[src/rtl/ascon_bdo_packer.sv]
// Unmasks Ascon bdo shares, buffers each output segment and emits header-framed words on a valid/ready port.
// Optional trailer word (XOR of frame data) when BDO_PACK_TRAILER_EN is defined.
module ascon_bdo_packer #(
   parameter int unsigned NUM_SHARES = 2,
   parameter int unsigned CCW        = 32,
   parameter int unsigned DEPTH      = 8
) (
   input  logic                        clk,
   input  logic                        rst,
   input  logic [NUM_SHARES*CCW-1:0]   bdo,
   input  logic                        bdo_valid,
   output logic                        bdo_ready,
   input  logic [3:0]                  bdo_type,
   input  logic                        bdo_eot,
   input  logic                        auth,
   input  logic                        auth_valid,
   output logic                        auth_ready,
   output logic [CCW-1:0]              out_data,
   output logic                        out_valid,
   input  logic                        out_ready,
   output logic                        out_last
);

   localparam int unsigned AW = $clog2(DEPTH);
   localparam int unsigned CW = AW + 1;
`ifdef BDO_PACK_TRAILER_EN
   localparam logic TRAILER = 1'b1;
`else
   localparam logic TRAILER = 1'b0;
`endif

   typedef enum logic [1:0] {COLLECT, HDR, DRAIN, AUTH} state_t;

   state_t          state_q, nxt_state;
   logic [CW-1:0]   count_q, nxt_count;
   logic [CW-1:0]   rd_q, nxt_rd;
   logic [3:0]      seg_type_q, nxt_type;
   logic            cont_q, nxt_cont;
   logic            auth_q, nxt_auth;
   logic [CCW-1:0]  acc_q, nxt_acc;
   logic            run_q;
   logic [CCW-1:0]  mem [DEPTH];

   logic [CCW-1:0]  word_c;
   logic            idle_c, type_ok_c, accept_c;
   logic [CW-1:0]   last_idx_c;
   logic [CCW-1:0]  nxt_out_data;
   logic            nxt_out_valid, nxt_out_last;

   // Recombine Boolean shares; only the unmasked word is ever stored
   always_comb begin
      word_c = '0;
      for (int unsigned i = 0; i < NUM_SHARES; i++) word_c = word_c ^ bdo[i*CCW +: CCW];
   end

   // Auth takes precedence over bdo only while the buffer is empty
   assign idle_c     = run_q && (state_q == COLLECT);
   assign type_ok_c  = (count_q == '0) ? !auth_valid : (bdo_type == seg_type_q);
   assign bdo_ready  = idle_c && (count_q < CW'(DEPTH)) && type_ok_c;
   assign auth_ready = idle_c && (count_q == '0) && auth_valid;
   assign accept_c   = bdo_valid && bdo_ready;
   assign last_idx_c = TRAILER ? count_q : count_q - CW'(1);

   always_comb begin
      nxt_state = state_q;
      nxt_count = count_q;
      nxt_rd    = rd_q;
      nxt_type  = seg_type_q;
      nxt_cont  = cont_q;
      nxt_auth  = auth_q;
      nxt_acc   = acc_q;
      case (state_q)
         COLLECT: begin
            if (accept_c) begin
               nxt_count = count_q + CW'(1);
               if (count_q == '0) begin
                  nxt_type = bdo_type;
                  nxt_acc  = word_c;
               end else begin
                  nxt_acc  = acc_q ^ word_c;
               end
               if (bdo_eot) begin
                  nxt_state = HDR;
                  nxt_cont  = 1'b0;
               end else if (count_q == CW'(DEPTH - 1)) begin
                  nxt_state = HDR;
                  nxt_cont  = 1'b1;
               end
            end else if (bdo_valid && (count_q != '0) && (bdo_type != seg_type_q)) begin
               nxt_state = HDR;
               nxt_cont  = 1'b0;
            end else if (auth_ready) begin
               nxt_auth  = auth;
               nxt_state = AUTH;
            end
         end
         HDR: begin
            if (out_ready) begin
               nxt_state = DRAIN;
               nxt_rd    = '0;
            end
         end
         DRAIN: begin
            if (out_ready) begin
               if (rd_q == last_idx_c) begin
                  nxt_state = COLLECT;
                  nxt_count = '0;
                  nxt_rd    = '0;
               end else begin
                  nxt_rd    = rd_q + CW'(1);
               end
            end
         end
         AUTH: begin
            if (out_ready) nxt_state = COLLECT;
         end
         default: nxt_state = COLLECT;
      endcase
   end

   // Output word for the state being entered, so out_* come straight from flops
   always_comb begin
      nxt_out_valid = (nxt_state != COLLECT);
      nxt_out_last  = 1'b0;
      nxt_out_data  = '0;
      case (nxt_state)
         HDR:   nxt_out_data = {nxt_type, 2'b00, nxt_cont, TRAILER, 24'({nxt_count, 2'b00})};
         DRAIN: begin
            if (TRAILER && (nxt_rd == count_q)) nxt_out_data = acc_q;
            else                                nxt_out_data = mem[nxt_rd[AW-1:0]];
            nxt_out_last = (nxt_rd == last_idx_c);
         end
         AUTH: begin
            nxt_out_data = {4'hF, 3'b000, nxt_auth, 24'h0};
            nxt_out_last = 1'b1;
         end
         default: nxt_out_data = '0;
      endcase
   end

   always_ff @(posedge clk or posedge rst) begin
      if (rst) begin
         state_q    <= COLLECT;
         count_q    <= '0;
         rd_q       <= '0;
         seg_type_q <= '0;
         cont_q     <= 1'b0;
         auth_q     <= 1'b0;
         acc_q      <= '0;
         run_q      <= 1'b0;
         out_data   <= '0;
         out_valid  <= 1'b0;
         out_last   <= 1'b0;
      end else begin
         state_q    <= nxt_state;
         count_q    <= nxt_count;
         rd_q       <= nxt_rd;
         seg_type_q <= nxt_type;
         cont_q     <= nxt_cont;
         auth_q     <= nxt_auth;
         acc_q      <= nxt_acc;
         run_q      <= 1'b1;
         out_data   <= nxt_out_data;
         out_valid  <= nxt_out_valid;
         out_last   <= nxt_out_last;
      end
   end

   // Segment buffer; write pointer is the word count
   always_ff @(posedge clk) begin
      if (accept_c) mem[count_q[AW-1:0]] <= word_c;
   end

endmodule

[config.mk]
export PLATFORM = ihp-sg13g2
export DESIGN_NAME = ascon_bdo_packer
export DESIGN_NICKNAME = d
export VERILOG_FILES = /design/src/rtl/ascon_bdo_packer.sv
export SDC_FILE = /design/constraint.sdc
export NUM_CORES = 1
export LEC_CHECK = 0
export ABC_AREA = 0
export BUFFER_PORTS_ARGS = -buffer_cell sg13g2_buf_2
export CAP_MARGIN = 40
export CORE_AREA = 18 18 219 222
export DETAILED_ROUTE_END_ITERATION = 8
export DIE_AREA = 0 0 237 240
export PLACE_DENSITY = 0.87
export SYNTH_ARGS = -nofsm -noshare
export SYNTH_HDL_FRONTEND = slang
export SYNTH_SLANG_ARGS = --single-unit
[constraint.sdc]
create_clock -name clk -period 3.53 [get_ports clk]
set_clock_uncertainty 0.2 [all_clocks]
set_input_delay 0.706 -clock clk [delete_from_list [all_inputs] [get_ports clk]]
set_output_delay 0.706 -clock clk [all_outputs]
set_load 0.05 [all_outputs]
==> results of run 1 <==
layer usage:
metal   global-route usage, %  up-vias
Metal1                      -     5404
Metal2                  30.17     5145
Metal3                  16.46      420
Metal4                 0.1272        0
Metal5                      0        -
tightest hold or removal path, stage by stage (launching register included):
cell      delay, ns
dfrbpq_1       0.17
nand2_1        0.04
o21ai_1        0.04
synth_stat cells:
master	number	area, sq um
mux4_1	55	2096
nand2_1	276	2003
nand2_2	2	21.77
o21ai_1	281	2549
inv_1	13	70.76
buf_16	2	90.72
buf_1	62	450.0
or2_1	9	81.65
and2_1	36	326.6
inv_2	3	21.77
a21o_1	30	381.0
a21oi_2	1	14.52
nor3_1	3	27.22
buf_8	4	94.35
xor2_1	2	29.03
a21oi_1	16	145.2
a221oi_1	5	72.58
a22oi_1	7	75.94
dfrbpq_1	307	15040
nor3_2	3	48.99
buf_2	21	190.5
nand3_1	21	190.5
and3_1	4	50.80
xnor2_1	41	595.1
mux2_1	11	199.6
nand2b_1	2	18.14
buf_4	9	130.6
tiehi	1	7.258
and4_1	6	87.09
nand3b_1	3	38.10
nor2b_1	13	117.9
nor2_1	12	87.09
nand4_1	16	174.2
layout by cell type (no fill, tap or decap), types with 11 or more instances in the layout:
master and count:
nand2_1 276, inv_1 13, dfrbpq_1 307, and2_1 36, a21o_1 30, tiehi 257
o21ai_1 281, buf_2 119, mux4_1 55, nor2_1 12, buf_16 41, nor2b_1 13
nand4_1 16, a21oi_1 16, mux2_1 11, nand3_1 21, xnor2_1 41, buf_1 130
registers in the layout, summed over array words and instances (netlist names):
| register | cells |
|---|---|
| seg_type_q | 4 |
| run_q | 1 |
| state_q | 2 |
| out_data | 32 |
| cont_q | 1 |
| mem | 256 |
| auth_q | 1 |
| out_valid | 1 |
| count_q | 4 |
| rd_q | 4 |
| out_last | 1 |
layout make-up:
| class | instances | area [sq um] |
|---|---|---|
| Timing Repair Buffer | 250 | 2038 |
| Sequential cell | 307 | 15040 |
| Tie cell | 257 | 1865 |
| Inverter | 16 | 92.53 |
| Multi-Input combinational cell | 855 | 9431 |
| Clock buffer | 50 | 2072 |
| Fill cell | 1537 | 9658 |
power by group through the flow:
stage          Clock, mW  Combinational (mW)  Sequential, mW
2_1_floorplan          0                2.11            5.45
3_3_place_gp           0                2.49            5.39
3_5_place_dp           0                2.54            5.40
4_1_cts             2.85                2.57            5.37
5_1_grt             2.98                2.75            5.39
6_report            2.85                2.59            5.37
worst max path at each step:
stage	depth (start not counted)	to	startpoint	slack, ns
finish	12	out_data[21]	count_q[2]	0.85
global route	12	out_data[16]	count_q[2]	0.69
CTS	13	mem[6][0]	bdo_type[3]	0.90
detailed placement	13	mem[6][0]	bdo_type[3]	0.59
global placement	9	mem[0][16]	bdo_type[3]	0.73
floorplan	12	out_data[29]	bdo_type[3]	1.13
kinds of logic after synthesis:
kind of cell / synth area share, %
multiplexers: 8.991
AND/OR/NAND/NOR: 12.82
buffers and inverters: 4.108
AO/OA/AOI/OAI: 12.69
XOR/XNOR: 2.445
other: 0.02843
flip-flops: 58.92
metrics by stage:
step / cells / worst slack, ns
2_1_floorplan: 1533 / 1.126
3_3_place_gp: 1684 / 0.7258
3_5_place_dp: 1685 / 0.5900
4_1_cts: 1735 / 0.9035
5_1_grt: 1735 / 0.6906
6_report: 1735 / 0.8514
==> metrics.log, run 1 <==
INFO  metric seq_area_frac_synth = 58.92%
INFO  metric globalRouteTotalUtil = between 10% and 20%
INFO  metric max_slew_margin = 79.23%
INFO  metric final_core_utilization = 75.97%
INFO  metric worst_r2r_path_depth = 12
INFO  metric detailroute.wirelength.metal3 = slightly below 20 mm
INFO  metric dr.first_iter.drc_count = approximately 800
INFO  metric ys_seq_elements = 307
INFO  metric final.min_clock_period = approximately 2.7 ns
INFO  metric crit_path_cell_trace = nor3_2 -> xnor2_1 -> xnor2_1 -> o21ai_1 -> and2_1 -> inv_2 -> a221oi_1 -> buf_1 -> buf_1 -> buf_1 -> and2_1 -> a21o_1
INFO  metric global_route_wire_length_before_repair = ~77 mm
INFO  metric layout_area_growth_over_synthesis = 19.63%
INFO  metric routed_wire_length_per_instance = 28.53 microns
INFO  metric seq_power_share = between 40 and 50%
INFO  metric path_max_fanout = 8
INFO  metric switchingPower = ~2.4 mW
INFO  metric drt-vias-per-instance = 6.322
INFO  metric cts.repair_timing.setup_buffer_count = 0
INFO  metric outcome = finished, final reports clean
INFO  metric cp_slowest_stage_delay = 0.25 ns
INFO  metric die_x = around 240 microns
INFO  metric cts_tree = done
INFO  metric max_clock_freq = 373.3 MHz
INFO  metric die_area = 56880 sq um
INFO  metric path_clk_slew = 0.03 ns
INFO  metric worst_path_most_repeated_cell = buf_1
INFO  metric fin_hold_ws = 0.08012 ns
INFO  metric holdCritStartpoint = mem[5][7]
INFO  metric via_count = 10969
INFO  metric grt_pass1_vias = roughly 11000
INFO  metric hold_viol = 0
INFO  metric timing.final.max_slew_violations = 0
INFO  metric num_tap_cells = 0
INFO  metric num_rows = 53
INFO  metric setup-violations-final = 0
INFO  metric final_min_period_over_clock_period = roughly 76%
INFO  metric route.top_layer_used = Metal4
INFO  metric chip_height = approximately 240 microns
INFO  metric drive_above_1_share = about a tenth
INFO  metric startpoint_class_of_the_critical_path = register
INFO  metric regToRegStartpoint = count_q[2]
INFO  metric io_pins = 111
INFO  metric peakVddDrop = approximately 0.0059 V
INFO  metric worst_pin_slew = approximately 0.52 ns
INFO  metric setup_tns = 0 ns
INFO  metric cts_made_buffers = 48
INFO  metric cell_count_after_synthesis = 1277
INFO  metric route.metal4.wl = about 2.5 mm
INFO  metric p_leak = about 830 nW
INFO  metric gp_congestion = about 0.51
INFO  metric finalNetCount = about 1800
INFO  metric rsz0062_at_grt = no
INFO  metric cts_root_buffer = buf_8
INFO  metric htree_levels = 3
INFO  metric timing.rr.end = out_data[21]
INFO  metric core_ar = 40200 sq um
INFO  metric port_buffers = 110
INFO  metric clk_latency = 0.30 ns
INFO  metric endpoint_kind = register
INFO  metric critical_path_required = around 3.5 ns
INFO  metric numClockSinks = slightly above 300
INFO  metric timing.critical_path.buf_inv = 4
INFO  metric drv_fanout = 0
INFO  metric ctsLongestPathBuffers = 3
INFO  metric power.density_cell_area = 354.1 nW/um^2
INFO  metric hold-path-cell-count = 2
INFO  metric number_of_antenna_violations_at_the_first_check_in_global_routing = 0
INFO  metric timing.setup.critical_path_class = reg2reg
INFO  metric critPathSlowestCell = buf_1
INFO  metric combPwrFrac = about a quarter
INFO  metric netSwitchingFraction = 22.21%
INFO  metric place_hpwl = between 30 and 40 mm
INFO  metric hold_class = reg2reg
INFO  metric gr-total-overflow = 0
INFO  metric crit_family = buffers and inverters
INFO  metric synthesis.yosys.warnings = 1
INFO  metric worstHoldEndpoint = mem[5][7]
INFO  metric number_of_antenna_violating_nets_in_the_routed_design = 0
INFO  metric report.power.total = approximately 11 mW
INFO  metric grt_max_degree = 9
INFO  metric final_area = 30540 sq um
INFO  metric critical_path_arrival = ~2.7 ns
INFO  metric routed_wirelength = ~50 mm
INFO  metric post_synth_instance_area = between 20000 and 30000 sq um
INFO  metric diodes = 0
INFO  metric synthDistinctLibCells = 33
INFO  metric cts_repair_resize_count = 0
INFO  metric max-cap-violations = 0
INFO  metric average_footprint_of_a_synthesized_cell = between 15 and 20 sq um
INFO  metric drc = 0
INFO  metric initial_core_util = a little under two thirds
INFO  metric power.clock.fraction = 26.4%
INFO  metric p_int = 8.411 mW
INFO  metric drt_first_pass_iters = 5
INFO  metric timing.reg2reg.setup_slack = about 0.85 ns
INFO  metric dpl_cell_area = between 20000 and 30000 sq um
INFO  metric holdBufCountCts = 0
INFO  metric drt-metal2-wl = 27.33 mm
Power figures use the tool's default switching activity.
==> inputs of run 2 (changes only) <==
Settings changed: ABC_AREA 0 to 1, CORE_AREA 18 18 219 222 to 18 18 246 249, DIE_AREA 0 0 237 240 to 0 0 264 267, PLACE_DENSITY 0.87 to 0.77.
Clock period 3.53 ns to 2.4 ns, I/O delays scaled along.
==> metrics.log, run 2 <==
INFO  metric drv_fanout = 0 (unchanged)
INFO  metric critical_path_arrival = 2.08 ns (-0.58 ns)
INFO  metric numClockSinks = 307 (unchanged)
INFO  metric globalRouteTotalUtil = 9.526% (-1.8 points)
INFO  metric die_area = 70490 sq um (+24%)
INFO  metric critical_path_required = 2.39 ns (-1.12 ns)
INFO  metric num_rows = 60 (+13%)
INFO  metric crit_family = simple AND/OR/NAND/NOR gates
INFO  metric routed_wirelength = 52.12 mm (+5.3%)
INFO  metric dpl_cell_area = 31220 sq um (+9.7%)
INFO  metric die_x = 264 microns (+11%)
INFO  metric critPathSlowestCell = dfrbpq_1
INFO  metric drt-vias-per-instance = 5.464 (-14%)
INFO  metric final.min_clock_period = 2.095 ns (-0.5834 ns)
INFO  metric area_of_the_multi_input_gates = 10060 sq um (+6.6%)
INFO  metric gp_congestion = 0.5040 (-0.79%)
INFO  metric synth-main-ff-cell = dfrbpq_1
INFO  metric commonest_non_fill_non_tap_cell_in_the_layout = nand2_1
INFO  metric post_synth_instance_area = 27710 sq um (+8.6%)
INFO  metric peakVddDrop = 0.01775 V (+200%)
INFO  metric dr.first_iter.drc_count = 730 (-7.2%)
INFO  metric rsz0062_at_grt = no
INFO  metric htree_levels = 3 (unchanged)
INFO  metric layout_area_growth_over_synthesis = 20.14%
INFO  metric core_ar = 51600 sq um (+28%)
INFO  metric routed_wire_length_per_instance = 22.64 microns (-21%)
INFO  metric grt_pass1_vias = 12487 (+16%)
INFO  metric drt_first_pass_iters = 5 (unchanged)
INFO  metric place_hpwl = 40.14 mm (+11%)
INFO  metric post-synth-top-area-cell = dfrbpq_1
INFO  metric gr-total-overflow = 0 (unchanged)
INFO  metric drive_above_1_share = 12.29% (+2.0 points)
INFO  metric crit_path_cell_trace = xnor2_1 -> nand2_1 -> nand2_1 -> nand2_1 -> nor2_2 -> nand2_2 -> nand3_1 -> buf_1 -> buf_1 -> buf_1 -> nand3_1 -> nand3_1 -> nand3_1 -> nand3_1 -> nand2_1
INFO  metric synthMostInstantiatedCell = nand2_1
INFO  metric drc = 0 (unchanged)
INFO  metric most-common-layout-cells = nand2_1 (394), o21ai_1 (315), dfrbpq_1 (307)
INFO  metric cp_slowest_stage_delay = 0.26 ns (about the same)
INFO  metric hold_class = reg2reg
INFO  metric synthesis.yosys.warnings = 1 (unchanged)
INFO  metric max-cap-violations = 0 (unchanged)
INFO  metric startpoint_class_of_the_critical_path = register
INFO  metric final_min_period_over_clock_period = 87.30% (+11 points)
INFO  metric hold_viol = 0 (unchanged)
INFO  metric chip_height = 267 microns (+11%)
INFO  metric outcome = finished, final reports clean
INFO  metric clk_latency = 0.31 ns (about the same)
INFO  metric ctsLongestPathBuffers = 3 (unchanged)
INFO  metric worst_path_most_repeated_cell = nand3_1
INFO  metric timing.setup.critical_path_class = reg2reg
INFO  metric io_pins = 111 (unchanged)
INFO  metric timing.final.max_slew_violations = 0 (unchanged)
INFO  metric cts_root_buffer = buf_8
INFO  metric setup_tns = 0 ns (unchanged)
INFO  metric timing.critical_path.buf_inv = 3 (-1)
INFO  metric initial_core_util = 53.71% (-9.8 points)
INFO  metric seq_area_frac_synth = 54.27% (-4.6 points)
INFO  metric p_leak = 1341 nW (+62%)
INFO  metric cell_count_after_synthesis = 1797 (+41%)
INFO  metric num_tap_cells = 0 (unchanged)
INFO  metric fill_cells = 2589 (+68%)
INFO  metric global_route_wire_length_before_repair = 81.59 mm (+6.2%)
INFO  metric path_max_fanout = 8 (unchanged)
INFO  metric max_clock_freq = 477.3 MHz (+28%)
INFO  metric largest_register_ff_count = 256 (unchanged)
INFO  metric endpoint_kind = register
INFO  metric cts_made_buffers = 48 (unchanged)
INFO  metric path_clk_slew = 0.03 ns (about the same)
INFO  metric port_buffers = 110 (unchanged)
INFO  metric synth_top_area_share = 54.27% (-4.6 points)
INFO  metric power.density_cell_area = 463.6 nW/um^2 (+31%)
INFO  metric number_of_antenna_violating_nets_in_the_routed_design = 0 (unchanged)
INFO  metric max_slew_margin = 87.55% (+8.3 points)
INFO  metric register_area = 15040 sq um (unchanged)
INFO  metric setup-violations-final = 0 (unchanged)
INFO  metric grt_max_degree = 9 (unchanged)
INFO  metric final_area = 33290 sq um (+9.0%)
INFO  metric synth_top_cells_by_area = dfrbpq_1 (54%), nand2_1 (10%), o21ai_1 (10%)
INFO  metric cts_tree = done
INFO  metric finalNetCount = 2377 (+31%)
INFO  metric netlist_top_cells_count = nand2_1 (395), o21ai_1 (315), dfrbpq_1 (307)
INFO  metric ys_seq_elements = 307 (unchanged)
INFO  metric via_count = 12579 (+15%)
INFO  metric synthDistinctLibCells = 32 (-3.0%)
INFO  metric number_of_antenna_violations_at_the_first_check_in_global_routing = 0 (unchanged)
INFO  metric average_footprint_of_a_synthesized_cell = 15.42 sq um (-23%)
INFO  metric diodes = 0 (unchanged)
INFO  metric worst_pin_slew = 0.3123 ns (-0.2086 ns)
[run 2: path summary, 6_finish.rpt]
| kind | startpoint | endpoint | slack [ns] | cells past startpoint |
|---|---|---|---|---|
| worst max-delay path | count_q[1] | out_data[2] | 0.30 | 15 |
| worst min-delay path | mem[5][8] | mem[5][8] | 0.08 | 2 |
| worst max register to register | count_q[1] | out_data[2] | 0.30 | 15 |
| worst min register to register | mem[5][8] | mem[5][8] | 0.08 | 2 |
| max in group asynchronous | rst | out_data[8] | 1.11 | 4 |
| min in group asynchronous | rst | out_data[26] | 0.40 | 2 |
[run 2: cell type report]
type,count,share of cell area [%]
Inverter,214,3.548
Timing Repair Buffer,319,9.253
Sequential cell,307,45.17
Multi-Input combinational cell,1155,30.20
Tie cell,257,5.602
Clock buffer,50,6.223
[run 2: metrics by stage]
stage	setup slack [ns]	util (%)	cells	hold WS (ns)	total power [mW]
after global placement	0.06847	60.50	2252	0.07523	11.11
after detailed placement	0.02672	60.50	2252	0.07878	11.23
after CTS	0.1896	64.51	2302	0.08661	15.44
final	0.3047	64.52	2302	0.08480	15.43
after global routing	0.08971	64.52	2302	0.09737	16.09
after floorplan	0.5469	-	2053	0.06528	10.27
[run 2: cells by family (layout without fill, tap and decap cells)]
group / after synthesis / after routing / share of synthesized area, %
AO/OA/AOI/OAI: 367 / 367 / 12.52
XOR/XNOR: 43 / 43 / 2.252
buffers and inverters: 334 / 583 / 9.434
flip-flops: 307 / 307 / 54.27
multiplexers: 1 / 1 / 0.06547
other: 1 / 257 / 0.02619
AND/OR/NAND/NOR: 744 / 744 / 21.43
[run 2: power breakdown]
part,internal [mW],switching (mW)
Sequential,7.20,0.114
Combinational,1.46,2.44
Clock,2.75,1.46
Total,11.4,4.02
[run 2: routing by layer]
layer   track usage [%]  wire [microns]  vias to the layer above
Metal3            14.80           22350                      290
Metal2            24.07           27950                     5542
Metal1                -               -                     6743
Metal5                0              32                        -
Metal4           0.1022            1786                        4
[run 2: worst register-to-register path: cells and delay by family (launching register included)]
family                    cells  stage delay (ns)
and+or+nand+nor              11             0.83
buffers and inverters         3             0.47
DFF                           1             0.26
xor gates and xnor gates      1             0.22
[run 2: what timing repair did]
item,in CTS,in global routing
setup buffers,0,0
hold buffers,0,0
gates resized for setup,0,1
setup endpoints to repair,0,4
==> inputs of run 3 (changes only) <==
--- a/config.mk
+++ b/config.mk
@@ -11,2 +11,3 @@
 export CORE_AREA = 18 18 246 249
+export CTS_CLUSTER_SIZE = 7
 export DETAILED_ROUTE_END_ITERATION = 8
--- a/constraint.sdc
+++ b/constraint.sdc
@@ -4,2 +4,2 @@
 set_output_delay 0.48 -clock clk [all_outputs]
-set_load 0.05 [all_outputs]
+set_load 0.1 [all_outputs]
==> metrics.log, run 3 (same netlist as run 2, synthesis figures left out) <==
INFO  metric outcome = finished, final reports clean
INFO  metric numClockSinks = 307 (unchanged)
INFO  metric num_tap_cells = 0 (unchanged)
INFO  metric globalRouteTotalUtil = 9.631% (+0.11 points)
INFO  metric chip_height = 267 microns (unchanged)
INFO  metric cts_repair_resize_count = 0 (unchanged)
INFO  metric dr.first_iter.drc_count = 790 (+8.2%)
INFO  metric rsz0062_at_grt = no
INFO  metric holdBufCountCts = 0 (unchanged)
INFO  metric drive_above_1_share = 12.55% (+0.26 points)
INFO  metric cts_tree = done
INFO  metric holdCritStartpoint = mem[5][8]
INFO  metric setup-violations-final = 0 (unchanged)
INFO  metric via_count = 12608 (+0.23%)
INFO  metric cts_root_buffer = buf_8
INFO  metric timing.rr.end = out_data[2]
INFO  metric final_min_period_over_clock_period = 88.77% (+1.5 points)
INFO  metric gr-total-overflow = 0 (unchanged)
INFO  metric power.density_cell_area = 481.3 nW/um^2 (+3.8%)
INFO  metric critical_path_required = 2.39 ns (about the same)
INFO  metric drt_first_pass_iters = 4 (-1)
INFO  metric io_pins = 111 (unchanged)
INFO  metric htree_levels = 3 (unchanged)
INFO  metric clk_latency = 0.32 ns (about the same)
INFO  metric worst_pin_slew = 0.3400 ns (+0.02771 ns)
INFO  metric hold_class = reg2reg
INFO  metric hold_viol = 0 (unchanged)
INFO  metric p_leak = 1336 nW (-0.39%)
INFO  metric layout_area_growth_over_synthesis = 21.30%
INFO  metric diodes = 0 (unchanged)
INFO  metric global_route_wire_length_before_repair = 82.61 mm (+1.3%)
INFO  metric most-common-layout-cells = nand2_1 (394), o21ai_1 (315), dfrbpq_1 (307)
INFO  metric ctsLongestPathBuffers = 3 (unchanged)
INFO  metric die_x = 264 microns (unchanged)
INFO  metric dpl_cell_area = 31220 sq um (unchanged)
INFO  metric grt_max_degree = 9 (unchanged)
INFO  metric startpoint_class_of_the_critical_path = register
INFO  metric finalNetCount = 2382 (+0.21%)
INFO  metric cts_made_buffers = 53 (+10%)
INFO  metric worstHoldEndpoint = mem[5][8]
INFO  metric timing.final.max_slew_violations = 0 (unchanged)
INFO  metric number_of_antenna_violating_nets_in_the_routed_design = 0 (unchanged)
INFO  metric cts.repair_timing.setup_buffer_count = 0 (unchanged)
INFO  metric path_max_fanout = 8 (unchanged)
INFO  metric number_of_antenna_violations_at_the_first_check_in_global_routing = 0 (unchanged)
INFO  metric final_area = 33620 sq um (+0.97%)
INFO  metric regToRegStartpoint = count_q[1]
INFO  metric die_area = 70490 sq um (unchanged)
INFO  metric setup_tns = 0 ns (unchanged)
INFO  metric fill_cells = 2537 (-2.0%)
INFO  metric endpoint_kind = register
INFO  metric num_rows = 60 (unchanged)
INFO  metric routed_wire_length_per_instance = 22.77 microns (+0.58%)
INFO  metric max-cap-violations = 0 (unchanged)
INFO  metric path_clk_slew = 0.03 ns (about the same)
INFO  metric critical_path_arrival = 2.12 ns (+0.04 ns)
INFO  metric max_clock_freq = 469.4 MHz (-1.7%)
INFO  metric timing.setup.critical_path_class = reg2reg
INFO  metric final_core_utilization = 65.15% (+0.63 points)
INFO  metric grt_pass1_vias = 12513 (+0.21%)
INFO  metric port_buffers = 110 (unchanged)
INFO  metric timing.reg2reg.setup_slack = 0.27 ns (-0.04 ns)
INFO  metric hold-path-cell-count = 2 (unchanged)
INFO  metric max_slew_margin = 86.44% (-1.1 points)
INFO  metric initial_core_util = 53.71% (unchanged)
INFO  metric drt-vias-per-instance = 5.458 (-0.12%)
INFO  metric commonest_non_fill_non_tap_cell_in_the_layout = nand2_1
INFO  metric routed_wirelength = 52.60 mm (+0.93%)
INFO  metric final.min_clock_period = 2.131 ns (+0.03531 ns)
INFO  metric report.power.total = 16.18 mW (+4.8%)
INFO  metric core_ar = 51600 sq um (unchanged)
INFO  metric gp_congestion = 0.5040 (unchanged)
INFO  metric worst_r2r_path_depth = 15 (unchanged)
INFO  metric largest_register_ff_count = 256 (unchanged)
INFO  metric peakVddDrop = 0.009989 V (-44%)
INFO  metric place_hpwl = 40.14 mm (unchanged)
INFO  metric drc = 0 (unchanged)
INFO  metric drv_fanout = 0 (unchanged)
## run 3: metal layers
layer | global-route usage, % | wire length, microns
Metal3 | 14.90 | 22460
Metal5 | 0 | 0
Metal4 | 0.02405 | 1806
Metal2 | 24.49 | 28340
## run 3: worst max-delay path by stage
stage	slack, ns	startpoint	endpoint	cells past startpoint
2_1_floorplan	0.23	auth_valid	out_data[10]	9
3_3_place_gp	0.07	bdo_type[3]	mem[6][12]	11
3_5_place_dp	0.03	bdo_type[3]	mem[6][12]	11
4_1_cts	0.20	count_q[1]	out_data[9]	16
5_1_grt	0.1	count_q[1]	out_data[10]	16
6_report	0.27	count_q[1]	out_data[2]	15
## run 3: where the power goes
part	switching [mW]	total, mW	internal [mW]
registers	0.118	7.32	7.20
clock network	1.56	4.72	3.16
logic	2.67	4.14	1.46
## run 3: metrics by stage
step / cells / hold slack, ns / worst slack [ns]
6_report: 2310 / 0.08571 / 0.2694
5_1_grt: 2310 / 0.09718 / 0.09507
3_5_place_dp: 2252 / 0.07878 / 0.02672
4_1_cts: 2310 / 0.08647 / 0.2022
2_1_floorplan: 2053 / 0.06528 / 0.2340
3_3_place_gp: 2252 / 0.07523 / 0.06847
## run 3: layout make-up
type | instances | area, sq um | share of cell area (%)
Clock buffer | 57 | 2390 | 7.108
Clock inverter | 1 | 5.443 | 0.01619
Inverter | 214 | 1181 | 3.514
Multi-Input combinational cell | 1155 | 10060 | 29.91
Sequential cell | 307 | 15040 | 44.74
Tie cell | 257 | 1865 | 5.548
Timing Repair Buffer | 319 | 3081 | 9.165
## run 3: critical path, stage by stage (launching register included)
cell      delay, ns
dfrbpq_1       0.26
xnor2_1        0.22
nand2_1        0.09
nand2_1        0.05
nand2_1        0.06
nor2_2         0.08
nand2_2        0.07
nand3_1        0.06
buf_1          0.15
buf_1          0.16
buf_1          0.18
nand3_1        0.11
nand3_1        0.07
nand3_1        0.12
nand3_1        0.08
nand2_1        0.06
